[config.mk]
export PLATFORM = asap7
export DESIGN_NAME = fifo_burst_reader
export DESIGN_NICKNAME = d
export VERILOG_FILES = /design/src/rtl/fifo_burst_reader.sv
export SDC_FILE = /design/constraint.sdc
export NUM_CORES = 1
export LEC_CHECK = 0
export ABC_AREA = 1
export BUFFER_PORTS_ARGS = -buffer_cell BUFx2_ASAP7_75t_R
export CORE_AREA = 2 2 7.3 10
export CORNER = WC
export CTS_CLUSTER_DIAMETER = 30
export CTS_CLUSTER_SIZE = 40
export DETAILED_ROUTE_END_ITERATION = 7
export DIE_AREA = 0 0 9.3 12
export GPL_TIMING_DRIVEN = 0
export PLACE_DENSITY = 0.82
export SETUP_SLACK_MARGIN = 10.0
export SYNTH_ARGS = -nofsm -noshare
export SYNTH_HDL_FRONTEND = slang
export SYNTH_SLANG_ARGS = --single-unit
[constraint.sdc]
# times in ps, capacitances in fF
create_clock -name rd_clk -period 850 [get_ports rd_clk]
set_input_delay 127.5 -clock rd_clk [delete_from_list [all_inputs] [get_ports rd_clk]]
set_output_delay 127.5 -clock rd_clk [all_outputs]
set_load 5 [all_outputs]
[src/rtl/fifo_burst_reader.sv]
// Read-side consumer of the async FIFO: issues bursts of reads, absorbs read latency in a
// 2-entry skid buffer, emits a valid/ready stream framed by m_last. Timeout flush: FIFO_BURST_READER_TIMEOUT_EN.
module fifo_burst_reader #(
  parameter int DATA_WIDTH = 8,
  parameter int FIFO_DEPTH = 8,
  parameter int BURST_LEN  = 4,
  parameter int TIMEOUT    = 16,
  // bit width of FIFO_DEPTH-1, plus one (8 -> 4)
  localparam int CNT_W     = $clog2(FIFO_DEPTH) + 1
) (
  input  logic                  rd_clk,
  input  logic                  rst,
  input  logic                  fifo_empty,
  input  logic [CNT_W-1:0]      fifo_rd_count,
  input  logic [DATA_WIDTH-1:0] fifo_dout,
  output logic                  fifo_rd_en,
  output logic                  m_valid,
  input  logic                  m_ready,
  output logic [DATA_WIDTH-1:0] m_data,
  output logic                  m_last,
  output logic                  busy
);

  if (BURST_LEN < 1 || BURST_LEN > FIFO_DEPTH || TIMEOUT < 1) begin : g_param_check
    $error("fifo_burst_reader: illegal BURST_LEN/TIMEOUT");
  end

  typedef enum logic [1:0] {
    IDLE  = 2'd0,
    BURST = 2'd1
`ifdef FIFO_BURST_READER_TIMEOUT_EN
    , FLUSH = 2'd2
`endif
  } state_t;

  state_t                state_q, state_d;
  logic [CNT_W-1:0]      rem_q, rem_d;
  logic                  inflight_q, inflight_d;
  logic                  inflight_last_q, inflight_last_d;
  logic [1:0]            buf_cnt_q, buf_cnt_d;
  logic [DATA_WIDTH-1:0] buf_data_q [2];
  logic [DATA_WIDTH-1:0] buf_data_d [2];
  logic                  buf_last_q [2];
  logic                  buf_last_d [2];

  logic                  pop;
  logic                  rd_go;
  logic                  wr_slot;
  logic [2:0]            occ;

`ifdef FIFO_BURST_READER_TIMEOUT_EN
  // bit width of TIMEOUT; the timer only ever reaches TIMEOUT-1
  localparam int TMR_W = $clog2(TIMEOUT + 1);
  logic [TMR_W-1:0]      timer_q, timer_d;
`endif

  assign m_valid = (buf_cnt_q != 2'd0);
  assign m_data  = buf_data_q[0];
  assign m_last  = buf_last_q[0];
  assign busy    = (state_q != IDLE) || inflight_q || (buf_cnt_q != 2'd0);
  assign fifo_rd_en = rd_go;

  // Read issue: never let buffered + in-flight words exceed the two skid slots.
  always_comb begin
    pop   = m_valid & m_ready;
    occ   = {1'b0, buf_cnt_q} + {2'b00, inflight_q} - {2'b00, pop};
    rd_go = (state_q != IDLE) && (rem_q != '0) && !fifo_empty && (occ < 3'd2) && !rst;
  end

  always_comb begin
    inflight_d      = rd_go;
    inflight_last_d = (rem_q == CNT_W'(1));
  end

  // Skid buffer: head in slot 0; a pop shifts, the arriving word lands behind what remains.
  always_comb begin
    buf_data_d = buf_data_q;
    buf_last_d = buf_last_q;
    wr_slot    = (buf_cnt_q == 2'd2) || ((buf_cnt_q == 2'd1) && !pop);
    if (pop) begin
      buf_data_d[0] = buf_data_q[1];
      buf_last_d[0] = buf_last_q[1];
    end
    if (inflight_q) begin
      buf_data_d[wr_slot] = fifo_dout;
      buf_last_d[wr_slot] = inflight_last_q;
    end
    buf_cnt_d = buf_cnt_q + {1'b0, inflight_q} - {1'b0, pop};
  end

  always_comb begin
    state_d = state_q;
    rem_d   = rem_q;
`ifdef FIFO_BURST_READER_TIMEOUT_EN
    timer_d = timer_q;
`endif
    case (state_q)
      IDLE: begin
        if (fifo_rd_count >= CNT_W'(BURST_LEN)) begin
          state_d = BURST;
          rem_d   = CNT_W'(BURST_LEN);
`ifdef FIFO_BURST_READER_TIMEOUT_EN
          timer_d = '0;
        end else if (fifo_empty) begin
          timer_d = '0;
        end else if (timer_q == TMR_W'(TIMEOUT - 1)) begin
          // an under-reporting count of 0 cannot seed a flush; hold the timer until it catches up
          if (fifo_rd_count != '0) begin
            state_d = FLUSH;
            rem_d   = fifo_rd_count;
            timer_d = '0;
          end
        end else begin
          timer_d = timer_q + TMR_W'(1);
`endif
        end
      end
      default: begin
        if (rd_go) begin
          rem_d = rem_q - CNT_W'(1);
          if (rem_q == CNT_W'(1)) begin
            state_d = IDLE;
          end
        end
      end
    endcase
  end

  always_ff @(posedge rd_clk or posedge rst) begin
    if (rst) begin
      state_q         <= IDLE;
      rem_q           <= '0;
      inflight_q      <= 1'b0;
      inflight_last_q <= 1'b0;
      buf_cnt_q       <= 2'd0;
      for (int i = 0; i < 2; i++) begin
        buf_data_q[i] <= '0;
        buf_last_q[i] <= 1'b0;
      end
    end else begin
      state_q         <= state_d;
      rem_q           <= rem_d;
      inflight_q      <= inflight_d;
      inflight_last_q <= inflight_last_d;
      buf_cnt_q       <= buf_cnt_d;
      for (int i = 0; i < 2; i++) begin
        buf_data_q[i] <= buf_data_d[i];
        buf_last_q[i] <= buf_last_d[i];
      end
    end
  end

`ifdef FIFO_BURST_READER_TIMEOUT_EN
  always_ff @(posedge rd_clk or posedge rst) begin
    if (rst) begin
      timer_q <= '0;
    end else begin
      timer_q <= timer_d;
    end
  end
`endif

endmodule

[asap7_excerpts/config.mk]
# Excerpt of asap7/config.mk
# The design's config.mk overrides what is set with ?=.
export DONT_USE_CELLS          = *x1p*_ASAP7* *xp*_ASAP7*
export DONT_USE_CELLS          += SDF* ICG*
export IO_PLACER_H             ?= M4
export IO_PLACER_V             ?= M5
export PLACE_DENSITY ?= 0.60
export MIN_ROUTING_LAYER       ?= M2
export MIN_CLK_ROUTING_LAYER   ?= M4
export MAX_ROUTING_LAYER       ?= M7
[asap7_excerpts/tech.lef]
# Excerpt of asap7/lef/asap7_tech_1x_201209.lef
LAYER M2
  TYPE ROUTING ;
  DIRECTION HORIZONTAL ;
  WIDTH 0.018 ;
  PITCH 0.045 0.036 ;
END M2
LAYER M3
  TYPE ROUTING ;
  DIRECTION VERTICAL ;
  PITCH 0.036 ;
  WIDTH 0.018 ;
END M3
LAYER M4
  TYPE ROUTING ;
  DIRECTION HORIZONTAL ;
  PITCH 0.048 ;
  WIDTH 0.024 ;
END M4
LAYER M5
  TYPE ROUTING ;
  DIRECTION VERTICAL ;
  PITCH 0.048 ;
  WIDTH 0.024 ;
END M5
LAYER M6
  TYPE ROUTING ;
  DIRECTION HORIZONTAL ;
  PITCH 0.064 ;
  WIDTH 0.032 ;
END M6
LAYER M7
  TYPE ROUTING ;
  DIRECTION VERTICAL ;
  PITCH 0.064 ;
  WIDTH 0.032 ;
  TYPE ROUTING ;
  DIRECTION VERTICAL ;
END M7
# Excerpt of asap7/lef/asap7sc7p5t_28_R_1x_220121a.lef
SITE asap7sc7p5t
  CLASS CORE ;
  SIZE 0.054 BY 0.270 ;
END asap7sc7p5t
[asap7_excerpts/setRC.tcl]
# Excerpt of asap7/setRC.tcl
# Resistance in kohm and capacitance in fF, per um of wire. Final timing uses extracted values instead.
set_layer_rc -layer M2 -resistance 4.62311E-02 -capacitance 1.84542E-01
set_layer_rc -layer M3 -resistance 3.63251E-02 -capacitance 1.53955E-01
set_layer_rc -layer M4 -resistance 2.03083E-02 -capacitance 1.89434E-01
set_layer_rc -layer M5 -resistance 1.93005E-02 -capacitance 1.71593E-01
set_layer_rc -layer M6 -resistance 1.18619E-02 -capacitance 1.76146E-01
set_layer_rc -layer M7 -resistance 1.25311E-02 -capacitance 1.47030E-01
set_wire_rc -signal -resistance 3.23151E-02 -capacitance 1.73323E-01
set_wire_rc -clock -resistance 5.13971E-02 -capacitance 1.44549E-01
[asap7_excerpts/cells.lib]
/* An excerpt, not the whole library; the values are those that the flow read. It holds, for a
   selection of cell families, the type with the most instances after synthesis of the first run. It
   also covers part of the worst setup path after layout of the first run. Delay tables are given
   for some arcs of that path, cut to the rows and columns near its slews and loads. The other
   tables are samples, cut to their first index points. Units and nominal conditions, the same in
   each file, are given once. Other cells, attributes and tables are omitted. */
/* asap7/lib/NLDM/asap7sc7p5t_AO_RVT_SS_nldm_211120.lib.gz */
library (asap7sc7p5t_AO_RVT_SS_nldm_211120) {
  delay_model : table_lookup;
  capacitive_load_unit (1,ff);
  leakage_power_unit : "1pW";
  time_unit : "1ps";
  voltage_unit : "1V";
  input_threshold_pct_fall : 50;
  input_threshold_pct_rise : 50;
  nom_temperature : 100;
  nom_voltage : 0.63;
  output_threshold_pct_fall : 50;
  output_threshold_pct_rise : 50;
  slew_lower_threshold_pct_fall : 10;
  slew_lower_threshold_pct_rise : 10;
  slew_upper_threshold_pct_fall : 90;
  slew_upper_threshold_pct_rise : 90;
  operating_conditions (PVT_0P63V_100C) {
    process : 1;
    temperature : 100;
    voltage : 0.63;
  }
  lu_table_template (delay_template_7x7_x1) {
    variable_1 : input_net_transition;
    variable_2 : total_output_net_capacitance;
  }
  cell (AOI21x1_ASAP7_75t_R) {
    area : 0.11664;
    leakage_power () {
      value : 1808.77;
    }
    pin (Y) {
      direction : output;
      function : "(!A1 * !B) + (!A2 * !B)";
      timing () {
        related_pin : "A1";
        timing_sense : negative_unate;
        timing_type : combinational;
        cell_fall (delay_template_7x7_x1) {
          index_1 ("10, 20, 40");
          index_2 ("1.44, 2.88");
          values ( \
            "15.9026, 22.3608", \
            "19.2885, 25.5205", \
            "25.3524, 32.6028" \
          );
        }
      }
    }
    pin (A1) {
      direction : input;
      capacitance : 1.02945;
    }
    pin (A2) {
      direction : input;
      capacitance : 0.885352;
    }
    pin (B) {
      direction : input;
      capacitance : 1.06635;
    }
  }
}
/* asap7/lib/NLDM/asap7sc7p5t_INVBUF_RVT_SS_nldm_220122.lib.gz */
library (asap7sc7p5t_INVBUF_RVT_SS_nldm_211120) {
  lu_table_template (delay_template_7x7_x1) {
    variable_1 : input_net_transition;
    variable_2 : total_output_net_capacitance;
  }
  cell (BUFx2_ASAP7_75t_R) {
    area : 0.0729;
    pin (Y) {
      direction : output;
      function : "A";
      timing () {
        related_pin : "A";
        timing_sense : positive_unate;
        timing_type : combinational;
        cell_rise (delay_template_7x7_x1) {
          index_1 ("40, 80, 160, 320");
          index_2 ("2.88, 5.76");
          values ( \
            "41.9959, 51.6744", \
            "52.3365, 62.1418", \
            "66.7068, 76.5867", \
            "86.3696, 96.8407" \
          );
        }
      }
    }
    pin (A) {
      direction : input;
      capacitance : 0.5065;
    }
  }
  cell (INVx1_ASAP7_75t_R) {
    area : 0.04374;
    leakage_power () {
      value : 707.158;
    }
    pin (Y) {
      direction : output;
      function : "!A";
      timing () {
        related_pin : "A";
        timing_sense : negative_unate;
        timing_type : combinational;
        cell_rise (delay_template_7x7_x1) {
          index_1 ("20, 40, 80");
          index_2 ("1.44, 2.88");
          values ( \
            "20.0288, 29.3156", \
            "26.8262, 36.9058", \
            "36.0015, 49.924" \
          );
        }
      }
    }
    pin (A) {
      direction : input;
      capacitance : 0.578766;
    }
  }
}
/* asap7/lib/NLDM/asap7sc7p5t_SEQ_RVT_SS_nldm_220123.lib */
library (asap7sc7p5t_SEQ_RVT_SS_nldm_220123) {
  lu_table_template (delay_template_7x7) {
    variable_1 : input_net_transition;
    variable_2 : total_output_net_capacitance;
  }
  power_lut_template (passive_power_template_7x1) {
    variable_1 : input_transition_time;
  }
  cell (DFFASRHQNx1_ASAP7_75t_R) {
    area : 0.37908;
    leakage_power () {
      value : 4004.39;
    }
    pin (QN) {
      direction : output;
      function : "IQN";
      timing () {
        related_pin : "CLK";
        timing_sense : non_unate;
        timing_type : rising_edge;
        cell_rise (delay_template_7x7) {
          index_1 ("40, 80, 160");
          index_2 ("2.88, 5.76");
          values ( \
            "109.524, 131.846", \
            "120.426, 142.748", \
            "135.837, 158.144" \
          );
        }
      }
    }
    pin (CLK) {
      direction : input;
      capacitance : 0.433982;
      internal_power () {
        when : "(!D * !RESETN * !SETN * !QN)";
        rise_power (passive_power_template_7x1) {
          index_1 ("5, 10, 20");
          values ( \
            "0.212268, 0.210696, 0.208206" \
          );
        }
      }
    }
    pin (D) {
      direction : input;
      capacitance : 0.527811;
    }
    pin (RESETN) {
      direction : input;
      capacitance : 0.704025;
    }
    pin (SETN) {
      direction : input;
      capacitance : 1.02641;
    }
    ff (IQN,IQNN) {
      clear : "!SETN";
      clocked_on : "CLK";
      next_state : "!D";
      preset : "!RESETN";
    }
  }
}
/* asap7/lib/NLDM/asap7sc7p5t_SIMPLE_RVT_SS_nldm_211120.lib.gz */
library (asap7sc7p5t_SIMPLE_RVT_SS_nldm_211120) {
  lu_table_template (delay_template_7x7_x1) {
    variable_1 : input_net_transition;
    variable_2 : total_output_net_capacitance;
  }
  cell (NAND2x1_ASAP7_75t_R) {
    area : 0.08748;
    leakage_power () {
      value : 1019.9;
    }
    pin (Y) {
      direction : output;
      function : "(!A) + (!B)";
    }
    pin (A) {
      direction : input;
      capacitance : 0.924899;
    }
    pin (B) {
      direction : input;
      capacitance : 0.924444;
    }
  }
  cell (NOR2x1_ASAP7_75t_R) {
    area : 0.08748;
    leakage_power () {
      value : 1352.53;
    }
    pin (Y) {
      direction : output;
      function : "(!A * !B)";
      timing () {
        related_pin : "A";
        timing_sense : negative_unate;
        timing_type : combinational;
        cell_fall (delay_template_7x7_x1) {
          index_1 ("40, 80, 160, 320");
          index_2 ("0.72, 1.44");
          values ( \
            "23.6587, 28.3449", \
            "32.5823, 38.8807", \
            "45.3184, 54.0087", \
            "63.9678, 75.7201" \
          );
        }
      }
    }
    pin (A) {
      direction : input;
      capacitance : 0.940205;
    }
    pin (B) {
      direction : input;
      capacitance : 0.955654;
    }
  }
}
Cells and area after synthesis of the first run, for the excerpt's cell types
instances and area
  cell type                      number  total area (µm²)
  INVx1                          31      1.356
  DFFASRHQNx1                    27      10.235
  NAND2x1                        25      2.187
  NOR2x1                         22      1.925
  AOI21x1                        15      1.750
  BUFx2                          9       0.656
  types not in the excerpt (18)  46      5.730
  total                          175     23.838

Slew, load and delay along the final worst setup path of the first run
Extracted parasitics: loads include the wires, and delays are computed at the effective capacitance, not at the whole load.

start of the path
  kind = reg-to-output
  launch clock arrival = 74.0 ps

arcs
  cell type    arc        edge in and out  input wire delay (ps)  input transition (ps)  fanout  load capacitance (fF)  cell delay (ps)  output arrival (ps)
  DFFASRHQNx1  CLK -> QN  rise -> rise     0.0                    65.8                   5       5.31                   135.2            209.2
  NOR2x1       A -> Y     rise -> fall     0.3                    97.5                   1       0.64                   34.6             244.0
  INVx1        A -> Y     fall -> rise     0.0                    32.4                   2       2.09                   28.6             272.7
  AOI21x1      A1 -> Y    rise -> fall     0.1                    38.1                   2       2.35                   29.2             302.1
  NOR3x1       A -> Y     fall -> rise     0.3                    36.7                   6       5.76                   54.6             356.9
  BUFx2        A -> Y     rise -> rise     1.3                    96.0                   1       5.19                   62.8             421.0

at the end point
  data arrival time = 421.5 ps
  required time = 722.5 ps
  slack = 301.0 ps

==> results of run 1 <==
[layout make-up]
type | instances | area, um^2 | share of cell area, %
clock buffers | 4 | 0.292 | 1.01
plain buffers | 12 | 1.21 | 4.17
repair buffers | 26 | 2.03 | 6.99
well taps | 58 | 1.69 | 5.83
flip-flops and latches | 27 | 10.2 | 35.3
tie cells | 27 | 1.18 | 4.07
multi-input cells | 103 | 10.9 | 37.7
inverters | 32 | 1.43 | 4.93
[report_power, final]
group / switching (mW) / total [mW] / internal [mW]
Clock: 0.00842 / 0.0122 / 0.00375
Combinational: 0.0556 / 0.0983 / 0.0424
Sequential: 0.0104 / 0.0590 / 0.0485
[registers in the layout, summed over array words and instances, names as in the netlist]
register,flops
m_last,1
inflight_q,1
state_q,1
m_data,8
buf_last_q,1
buf_data_q,8
buf_cnt_q,2
rem_q,4
inflight_last_q,1
[cells in the mapped netlist]
| cell | number |
|---|---|
| AND2x2 | 1 |
| AND2x4 | 1 |
| AND3x1 | 1 |
| AND4x1 | 1 |
| AO21x1 | 3 |
| AOI21x1 | 15 |
| BUFx12f | 1 |
| BUFx2 | 9 |
| BUFx6f | 2 |
| DFFASRHQNx1 | 27 |
| INVx1 | 31 |
| INVx2 | 1 |
| NAND2x1 | 25 |
| NAND2x2 | 12 |
| NAND3x1 | 1 |
| NOR2x1 | 22 |
| NOR3x1 | 2 |
| OA21x2 | 9 |
| OAI21x1 | 5 |
| OR2x2 | 1 |
| OR3x1 | 1 |
| TIEHIx1 | 1 |
| XNOR2x2 | 1 |
| XOR2x2 | 2 |
[layer usage]
metal,vias up,GRT usage (%)
M5,0,1.65
M3,50,8.86
M6,0,0
M7,-,0
M1,603,-
M2,771,7.79
M4,15,1.65
[worst paths after layout]
path / startpoint / end / slack, ps / cells past startpoint
min in group rd_clk: fifo_dout[1] / buf_data_q[1] / 75 / 2
max reg2reg: buf_cnt_q[0] / m_data[7] / 446 / 6
min: rst / rem_q[2] / 60 / 2
max: buf_cnt_q[0] / fifo_rd_en / 301 / 5
max in group asynchronous: rst / buf_data_q[3] / 689 / 3
min reg2reg: rem_q[3] / rem_q[3] / 90 / 1
[layout by cell type (no fill, tap or decap)]
cell type,instances
BUFx12f,1
NOR2x1,22
NAND2x2,12
AO21x1,3
AND3x1,1
BUFx6f,2
NOR3x1,2
DFFASRHQNx1,27
INVx1,30
XOR2x2,2
AND4x1,1
NAND3x1,1
AND2x4,1
OA21x2,9
NAND2x1,25
AND2x2,1
OR2x2,1
OR3x1,1
BUFx2,38
OAI21x1,5
AOI21x1,15
XNOR2x2,1
INVx2,2
BUFx10,1
TIEHIx1,27
[stage by stage]
stage	hold WS [ps]	instances	power [mW]	utilization (%)
3_5_place_dp	90.7	285	0.159	70.0
3_3_place_gp	90.8	284	0.158	69.5
4_1_cts	60.9	289	0.171	70.7
5_1_grt	57.5	289	0.177	70.7
2_1_floorplan	84.8	201	0.145	-
6_report	60.1	289	0.169	70.7
[cell families (layout without fill, tap and decap cells)]
kind of cell,count (synthesis),count (layout),share of synthesized area [%]
AND/OR/NAND/NOR,68,68,29.1
buffers and inverters,44,74,11.0
AO/OA/AOI/OAI,32,32,14.7
flip-flops,27,27,42.9
XOR/XNOR,3,3,2.02
other,1,27,0.183
==> impl_metrics.tcl, run 1 <==
set metrics [dict create \
    synth_warnings 1 \
    p_per_area_nw_per_um2 5840 \
    start_util_pct 58.1 \
    syn_area_um2 23.8 \
    crit_path_top_delay_cell "DFFASRHQNx1" \
    hold_path_class "input pin to asynchronous set/reset pin" \
    ir_worst_vdd_mv 2.45 \
    cts_tree "done" \
    cp-start-kind "flip-flop" \
    viasPerCell 4.98 \
    ctsResizeCount 0 \
    crit_arrival_ps 422 \
    max_freq_mhz 1820 \
    fillers 236 \
    firstDrtPassIters 3 \
    grt_usage_pct 4.13 \
    finalSetupViolations 0 \
    clock_latency_ps 76 \
    pre_cts_ws_ps 364 \
    grt_pass1_vias 1430 \
    synthDistinctLibCells 24 \
    rsz0062_at_grt "no" \
    num_io_pins 28 \
    fp.dieH_um 12 \
    port_buffers 25 \
    slew_violations 0 \
    critPathBufInv 2 \
    relSlewSlack_pct 44.0 \
    critPathTopFamily "flip-flops" \
    wl_per_cell_um 1.25 \
    fin_worst_skew_ps 8.76 \
    cts_hold_buffers 0 \
    crit_chain "NOR2x1, INVx1, AOI21x1, NOR3x1, BUFx2" \
    status "completed" \
    worstPathRequired_ps 723 \
    wl_m3_um 190 \
    synth_top_cell_by_area "DFFASRHQNx1" \
    gp_congestion 0.517 \
    initialDrtViolationCount 33 \
    synth_top_area_share_pct 42.9 \
    synth.yosys.seq_area_share_pct 42.9 \
    cts_setup_buffers 0 \
    clock_path_buffers 2 \
    gr-total-overflow 0 \
    timing.setup.tns_ps 0 \
    syn_to_final_growth_pct 21.7 \
    htreeDepth 1 \
    p_leak_nw 259 \
    drive_above_1_share_pct 30.7 \
    cp_slowest_stage_delay_ps 135 \
    finalCritPeriodShare_pct 64.6 \
    dr_total_vias 1439 \
    clkTransAtPathRegs_ps 69 \
    final_nets 248 \
    drc 0 \
    worst-slew-pin-transition_ps 179 \
    cts_sinks 27 \
    cts-root-buf "BUFx2" \
    finalHoldViolCount 0 \
    synth_seq_cells 27 \
    top_layer "M5" \
    antennaDiodeCount 0 \
    placed_cell_area_um2 28.7 \
    m4_length_um 27 \
    cts_buffers 3 \
    row_count 29 \
    fp.coreArea_um2 41.0 \
    wl_m2_um 122 \
    grt_max_degree 16 \
    criticalPathCategory "flip-flop to output port" \
    synthCells 175 \
    end_kind "output port" \
    critPathMaxFanout 6 \
    ant_nets 0 \
    yosys-top-cells-area "DFFASRHQNx1 (43%), NAND2x1 (9.2%), NOR2x1 (8.1%), NAND2x2 (7.3%), AOI21x1 (7.3%)" \
    wl_um 360 \
    grt_pass1_wl_um 629 \
    die_width_um 9.30 \
    dp_hpwl_um 301 \
    avgSynthCellArea_um2 0.136 \
    fin_crit_ps 549 \
    drv_cap 0 \
    stdcell_area_um2 29.0 \
    timing.final.ws_setup_ps 301 \
    dieArea_um2 112 \
]
No activity file was read; power rests on OpenSTA's default activity.
==> run 2: changes to the inputs <==
--- a/config.mk
+++ b/config.mk
@@ -7,14 +7,14 @@
 export LEC_CHECK = 0
 export ABC_AREA = 1
 export BUFFER_PORTS_ARGS = -buffer_cell BUFx2_ASAP7_75t_R
-export CORE_AREA = 2 2 7.3 10
+export CORE_AREA = 2 2 7.4 10.3
 export CORNER = WC
 export CTS_CLUSTER_DIAMETER = 30
 export CTS_CLUSTER_SIZE = 40
 export DETAILED_ROUTE_END_ITERATION = 7
-export DIE_AREA = 0 0 9.3 12
+export DIE_AREA = 0 0 9.4 12.3
 export GPL_TIMING_DRIVEN = 0
-export PLACE_DENSITY = 0.82
+export PLACE_DENSITY = 0.78
 export SETUP_SLACK_MARGIN = 10.0
 export SYNTH_ARGS = -nofsm -noshare
 export SYNTH_HDL_FRONTEND = slang
==> constraint.sdc (replaced) <==
# times in ps, capacitances in fF
create_clock -name rd_clk -period 560 [get_ports rd_clk]
set_input_delay 84 -clock rd_clk [delete_from_list [all_inputs] [get_ports rd_clk]]
set_output_delay 84 -clock rd_clk [all_outputs]
set_load 5 [all_outputs]
==> run 2 against run 1 <==
  * Global-route usage shrank 0.085 points
  * Cell count grew 0.69%
  * Clock skew grew 0.33 ps
  * Clock power grew 92%
  * Combinational power grew 52%
  * Routed wire length grew 1.4%
  * Clock-buffer cell count is the same
  * Register-to-register slack lost 290 ps
  * Via count shrank 0.90%
  * Non-clock buffer count is the same
  * Largest power group unchanged
==> impl_metrics.tcl, run 2 (same netlist as run 1, synthesis figures left out) <==
set metrics [dict create \
    cts_hold_buffers 0 \
    die_width_um 9.40 \
    cts_buffers 3 \
    drive_above_1_share_pct 30.7 \
    ir_worst_vdd_mv 3.76 \
    final_cells 291 \
    drc 0 \
    gp_congestion 0.543 \
    grt_pass1_wl_um 619 \
    htreeDepth 1 \
    cts_setup_buffers 0 \
    finalCritPeriodShare_pct 91.1 \
    clock_latency_ps 77 \
    stdcell_area_um2 29.2 \
    final_nets 248 \
    fin_crit_ps 510 \
    worstPathRequired_ps 476 \
    syn_to_final_growth_pct 22.7 \
    utilization_pct 67.5 \
    fin_worst_skew_ps 9.10 \
    viasPerCell 4.90 \
    cts_sinks 27 \
    fp.coreArea_um2 43.3 \
    critPathMaxFanout 6 \
    r2r_end "m_data[5]" \
    finalSetupViolations 0 \
    ff2ff_setup_slack_ps 156 \
    drv_cap 0 \
    initialDrtViolationCount 31 \
    power_uw 263 \
    cts_tree "done" \
    status "completed" \
    ctsResizeCount 0 \
    grt_pass1_vias 1403 \
    worst-slew-pin-transition_ps 176 \
    p_leak_nw 263 \
    max_freq_mhz 1960 \
    clkTransAtPathRegs_ps 71 \
    timing.setup.tns_ps 0 \
    slew_violations 0 \
    finalHoldViolCount 0 \
    grt_max_degree 21 \
    clock_path_buffers 2 \
    fp.dieH_um 12.3 \
    crit_arrival_ps 426 \
    dr_total_vias 1426 \
    rsz0062_at_grt "no" \
    num_io_pins 28 \
    end_kind "output port" \
    cts-root-buf "BUFx2" \
    r2r_cells 6 \
    ant_nets 0 \
    final_common_cell "BUFx2" \
    wl_um 365 \
    p_per_area_nw_per_um2 8980 \
    hold_path_class "input pin to asynchronous set/reset pin" \
    timing.final.ws_setup_ps 49.9 \
    timing.hold.ws_ps 8.89 \
    final_cell_mix "BUFx2 (37), INVx1 (30), DFFASRHQNx1 (27), TIEHIx1 (27), NAND2x1 (25)" \
    grt_usage_pct 4.04 \
    row_count 30 \
    port_buffers 25 \
    relSlewSlack_pct 45.1 \
    pre_cts_ws_ps 148 \
    firstDrtPassIters 3 \
    dieArea_um2 116 \
    dp_hpwl_um 309 \
    wl_per_cell_um 1.25 \
    criticalPathCategory "flip-flop to output port" \
    r2r-start "buf_cnt_q[0]" \
    cp-start-kind "flip-flop" \
    dp_cells 287 \
    start_util_pct 55.0 \
    placed_cell_area_um2 28.8 \
    antennaDiodeCount 0 \
    gr-total-overflow 0 \
]
[run 2: cell count changes in the layout (fill, tap and decap cells not counted)]
| cell | change |
|---|---|
| BUFx12f | +1 |
| BUFx2 | -1 |
[run 2: worst max-delay path: stages, from the launching register on]
cell and delay [ps]:
DFFASRHQNx1 137, NOR2x1 35, INVx1 29, AOI21x1 29, NOR3x1 55, BUFx2 63
[run 2: final cells by class]
type / instances / area [um^2]
buffer: 12 / 1.21
clock buffer: 4 / 0.423
fill: 271 / 14.1
inverter: 32 / 1.43
multi-input combinational: 103 / 10.9
sequential: 27 / 10.2
tap: 60 / 1.75
tie: 27 / 1.18
timing repair buffer: 26 / 2.08
[run 2: report_power, final]
part	internal, mW	total, mW	switching, mW
logic	0.0645	0.149	0.0848
clock network	0.0102	0.0234	0.0131
registers	0.0737	0.0897	0.0160
total	0.148	0.263	0.114
[run 2: how the worst max path moves through the flow]
| stage | startpoint | slack [ps] | cells after the start | to |
|---|---|---|---|---|
| floorplan | buf_cnt_q[0] | 163 | 6 | m_last |
| CTS | buf_cnt_q[0] | 48 | 5 | fifo_rd_en |
| global route | buf_cnt_q[0] | 27 | 5 | fifo_rd_en |
| finish | buf_cnt_q[0] | 50 | 5 | fifo_rd_en |
| global placement | buf_cnt_q[0] | 151 | 5 | fifo_rd_en |
| detailed placement | buf_cnt_q[0] | 148 | 5 | fifo_rd_en |
[run 2: metal layers]
layer | GRT usage, % | wire [um]
M3 | 8.85 | 198
M2 | 6.96 | 113
M7 | 0 | 0
M4 | 1.65 | 29
M6 | 0 | 0
M5 | 2.10 | 23
==> run 3: changes to the inputs <==
--- a/config.mk
+++ b/config.mk
@@ -7,12 +7,12 @@
 export LEC_CHECK = 0
 export ABC_AREA = 1
 export BUFFER_PORTS_ARGS = -buffer_cell BUFx2_ASAP7_75t_R
-export CORE_AREA = 2 2 7.4 10.3
+export CORE_AREA = 1 1 6.4 9.3
 export CORNER = WC
 export CTS_CLUSTER_DIAMETER = 30
 export CTS_CLUSTER_SIZE = 40
 export DETAILED_ROUTE_END_ITERATION = 7
-export DIE_AREA = 0 0 9.4 12.3
+export DIE_AREA = 0 0 7.4 10.3
 export GPL_TIMING_DRIVEN = 0
 export PLACE_DENSITY = 0.78
 export SETUP_SLACK_MARGIN = 10.0
==> run 3 against run 2 <==
  * Critical path type unchanged
  * Total power fell by 2.3%
  * Critical path depth did not move
  * Highest routed layer unchanged
  * Sequential cell count did not move
  * Final area fell by 0.45%
  * Sequential power barely moved
  * Die area fell by 34%
  * Clock skew fell by 1.3 ps
  * Register-to-register slack improved by 2 ps
  * Critical endpoint unchanged
==> impl_metrics.tcl, run 3 (same netlist as run 1, synthesis figures left out) <==
set metrics [dict create \
    status "completed" \
    critPathMaxFanout 6 \
    cts_setup_buffers 0 \
    cts_buffers 3 \
    finalCritPeriodShare_pct 90.5 \
    fillers 251 \
    start_util_pct 55.0 \
    cp_slowest_stage_delay_ps 135 \
    syn_to_final_growth_pct 22.1 \
    criticalPathCategory "flip-flop to output port" \
    multi_input_area_um2 10.9 \
    viasPerCell 4.97 \
    hold_path_class "input pin to asynchronous set/reset pin" \
    power_frac_comb_pct 58.0 \
    netSwitchingPower_uw 112 \
    p_seq_share_pct 34.9 \
    timing.setup.tns_ps 0 \
    dp_cells 287 \
    fin_crit_ps 507 \
    clkPwrFrac_pct 7.1 \
    max_freq_mhz 1970 \
    row_count 30 \
    final_common_cell "BUFx2" \
    final_cell_mix "BUFx2 (38), INVx1 (30), DFFASRHQNx1 (27), TIEHIx1 (27), NAND2x1 (25)" \
    rsz0062_at_grt "no" \
    cts_sinks 27 \
    grt_pass1_wl_um 595 \
    crit_arrival_ps 423 \
    p_per_area_nw_per_um2 8810 \
    finalHoldViolCount 0 \
    finalSetupViolations 0 \
    cp-start-kind "flip-flop" \
    pre_cts_ws_ps 150 \
    grt_pass1_vias 1477 \
    crit_path_top_delay_cell "DFFASRHQNx1" \
    clkTransAtPathRegs_ps 65 \
    wl_um 330 \
    fp.dieH_um 10.3 \
    drv_cap 0 \
    clock_path_buffers 2 \
    fp.coreArea_um2 43.3 \
    drc 0 \
    grt_usage_pct 5.97 \
    clock_latency_ps 74 \
    port_buffers 25 \
    wl_per_cell_um 1.13 \
    htreeDepth 1 \
    final_nets 248 \
    dr_total_vias 1446 \
    slew_violations 0 \
    ir_worst_vdd_mv 3.63 \
    worst-slew-pin-transition_ps 178 \
    gr-total-overflow 0 \
    ctsResizeCount 0 \
    timing.final.ws_setup_ps 53.1 \
    dieArea_um2 76.2 \
    final_cells 291 \
    end_kind "output port" \
    seq_area_um2 10.2 \
    gp_congestion 0.512 \
    cts_hold_buffers 0 \
    dp_hpwl_um 275 \
    crit_chain "NOR2x1, INVx1, AOI21x1, NOR3x1, BUFx2" \
    cts_tree "done" \
    num_io_pins 28 \
    firstDrtPassIters 2 \
    p_leak_nw 260 \
    drive_above_1_share_pct 30.7 \
    fin_worst_skew_ps 7.78 \
    worstPathRequired_ps 476 \
    p_sw_share_pct 43.8 \
    die_width_um 7.40 \
    intPower_uw 144 \
    ant_nets 0 \
    grt_max_degree 21 \
    cts-root-buf "BUFx2" \
    antennaDiodeCount 0 \
    relSlewSlack_pct 44.4 \
    initialDrtViolationCount 27 \
]
==> run 3: cell types whose count changed in the layout (fill, tap and decap cells not counted) <==
cell and delta:
BUFx2 +1, BUFx10 -1
==> run 3: final timing paths <==
| path | start | endpoint | slack (ps) | depth (start not counted) |
|---|---|---|---|---|
| setup / recovery | buf_cnt_q[0] | fifo_rd_en | 53 | 5 |
| hold / removal | rst | rem_q[2] | 14 | 2 |
| setup reg to reg | buf_cnt_q[0] | m_data[6] | 158 | 6 |
| hold reg to reg | rem_q[3] | rem_q[3] | 88 | 1 |
| max in group asynchronous | rst | m_data[7] | 465 | 3 |
| min in group rd_clk | fifo_dout[1] | buf_data_q[1] | 33 | 2 |
==> run 3: metrics by stage <==
stage          hold slack [ps]  area (um^2)  total power, mW  util (%)
2_1_floorplan             84.8         25.0            0.220         -
3_3_place_gp              89.4         28.5            0.239      65.9
3_5_place_dp              91.0         28.8            0.241      66.6
4_1_cts                   11.0         29.1            0.259      67.2
5_1_grt                   9.09         29.1            0.268      67.2
6_report                  14.1         29.1            0.256      67.2
==> run 3: layout make-up <==
type / instances / area share, %
Multi-Input combinational cell: 103 / 37.6
Tap cell: 60 / 6.01
Clock buffer: 4 / 1.00
Tie cell: 27 / 4.06
Buffer: 12 / 4.16
Timing Repair Buffer: 26 / 7.16
Inverter: 32 / 4.91
Sequential cell: 27 / 35.2
==> run 3: power groups by stage <==
stage               Combinational [mW]  Clock [mW]  Sequential [mW]
floorplan                        0.130           0           0.0894
global placement                 0.148           0           0.0909
CTS                              0.150      0.0187           0.0898
global route                     0.157      0.0196           0.0911
finish                           0.149      0.0182           0.0896
detailed placement               0.150           0           0.0912
==> run 3: routing by layer <==
layer / track usage (%) / part of all wire (%) / wire [um] / vias up
M2: 12.2 / 33 / 108 / 778
M3: 12.6 / 55 / 182 / 50
M7: 0 / 0 / 0 / -
M6: 0 / 0 / 0 / 0
M5: 2.43 / 4.2 / 14 / 0
M4: 1.78 / 7.6 / 25 / 15
M1: - / - / - / 603
==> run 3: critical path: cells and delay by family (launching register included) <==
kind | cells | cell delay, ps
simple gates | 2 | 90
compound gates | 1 | 29
flops | 1 | 135
buf+inv | 2 | 93
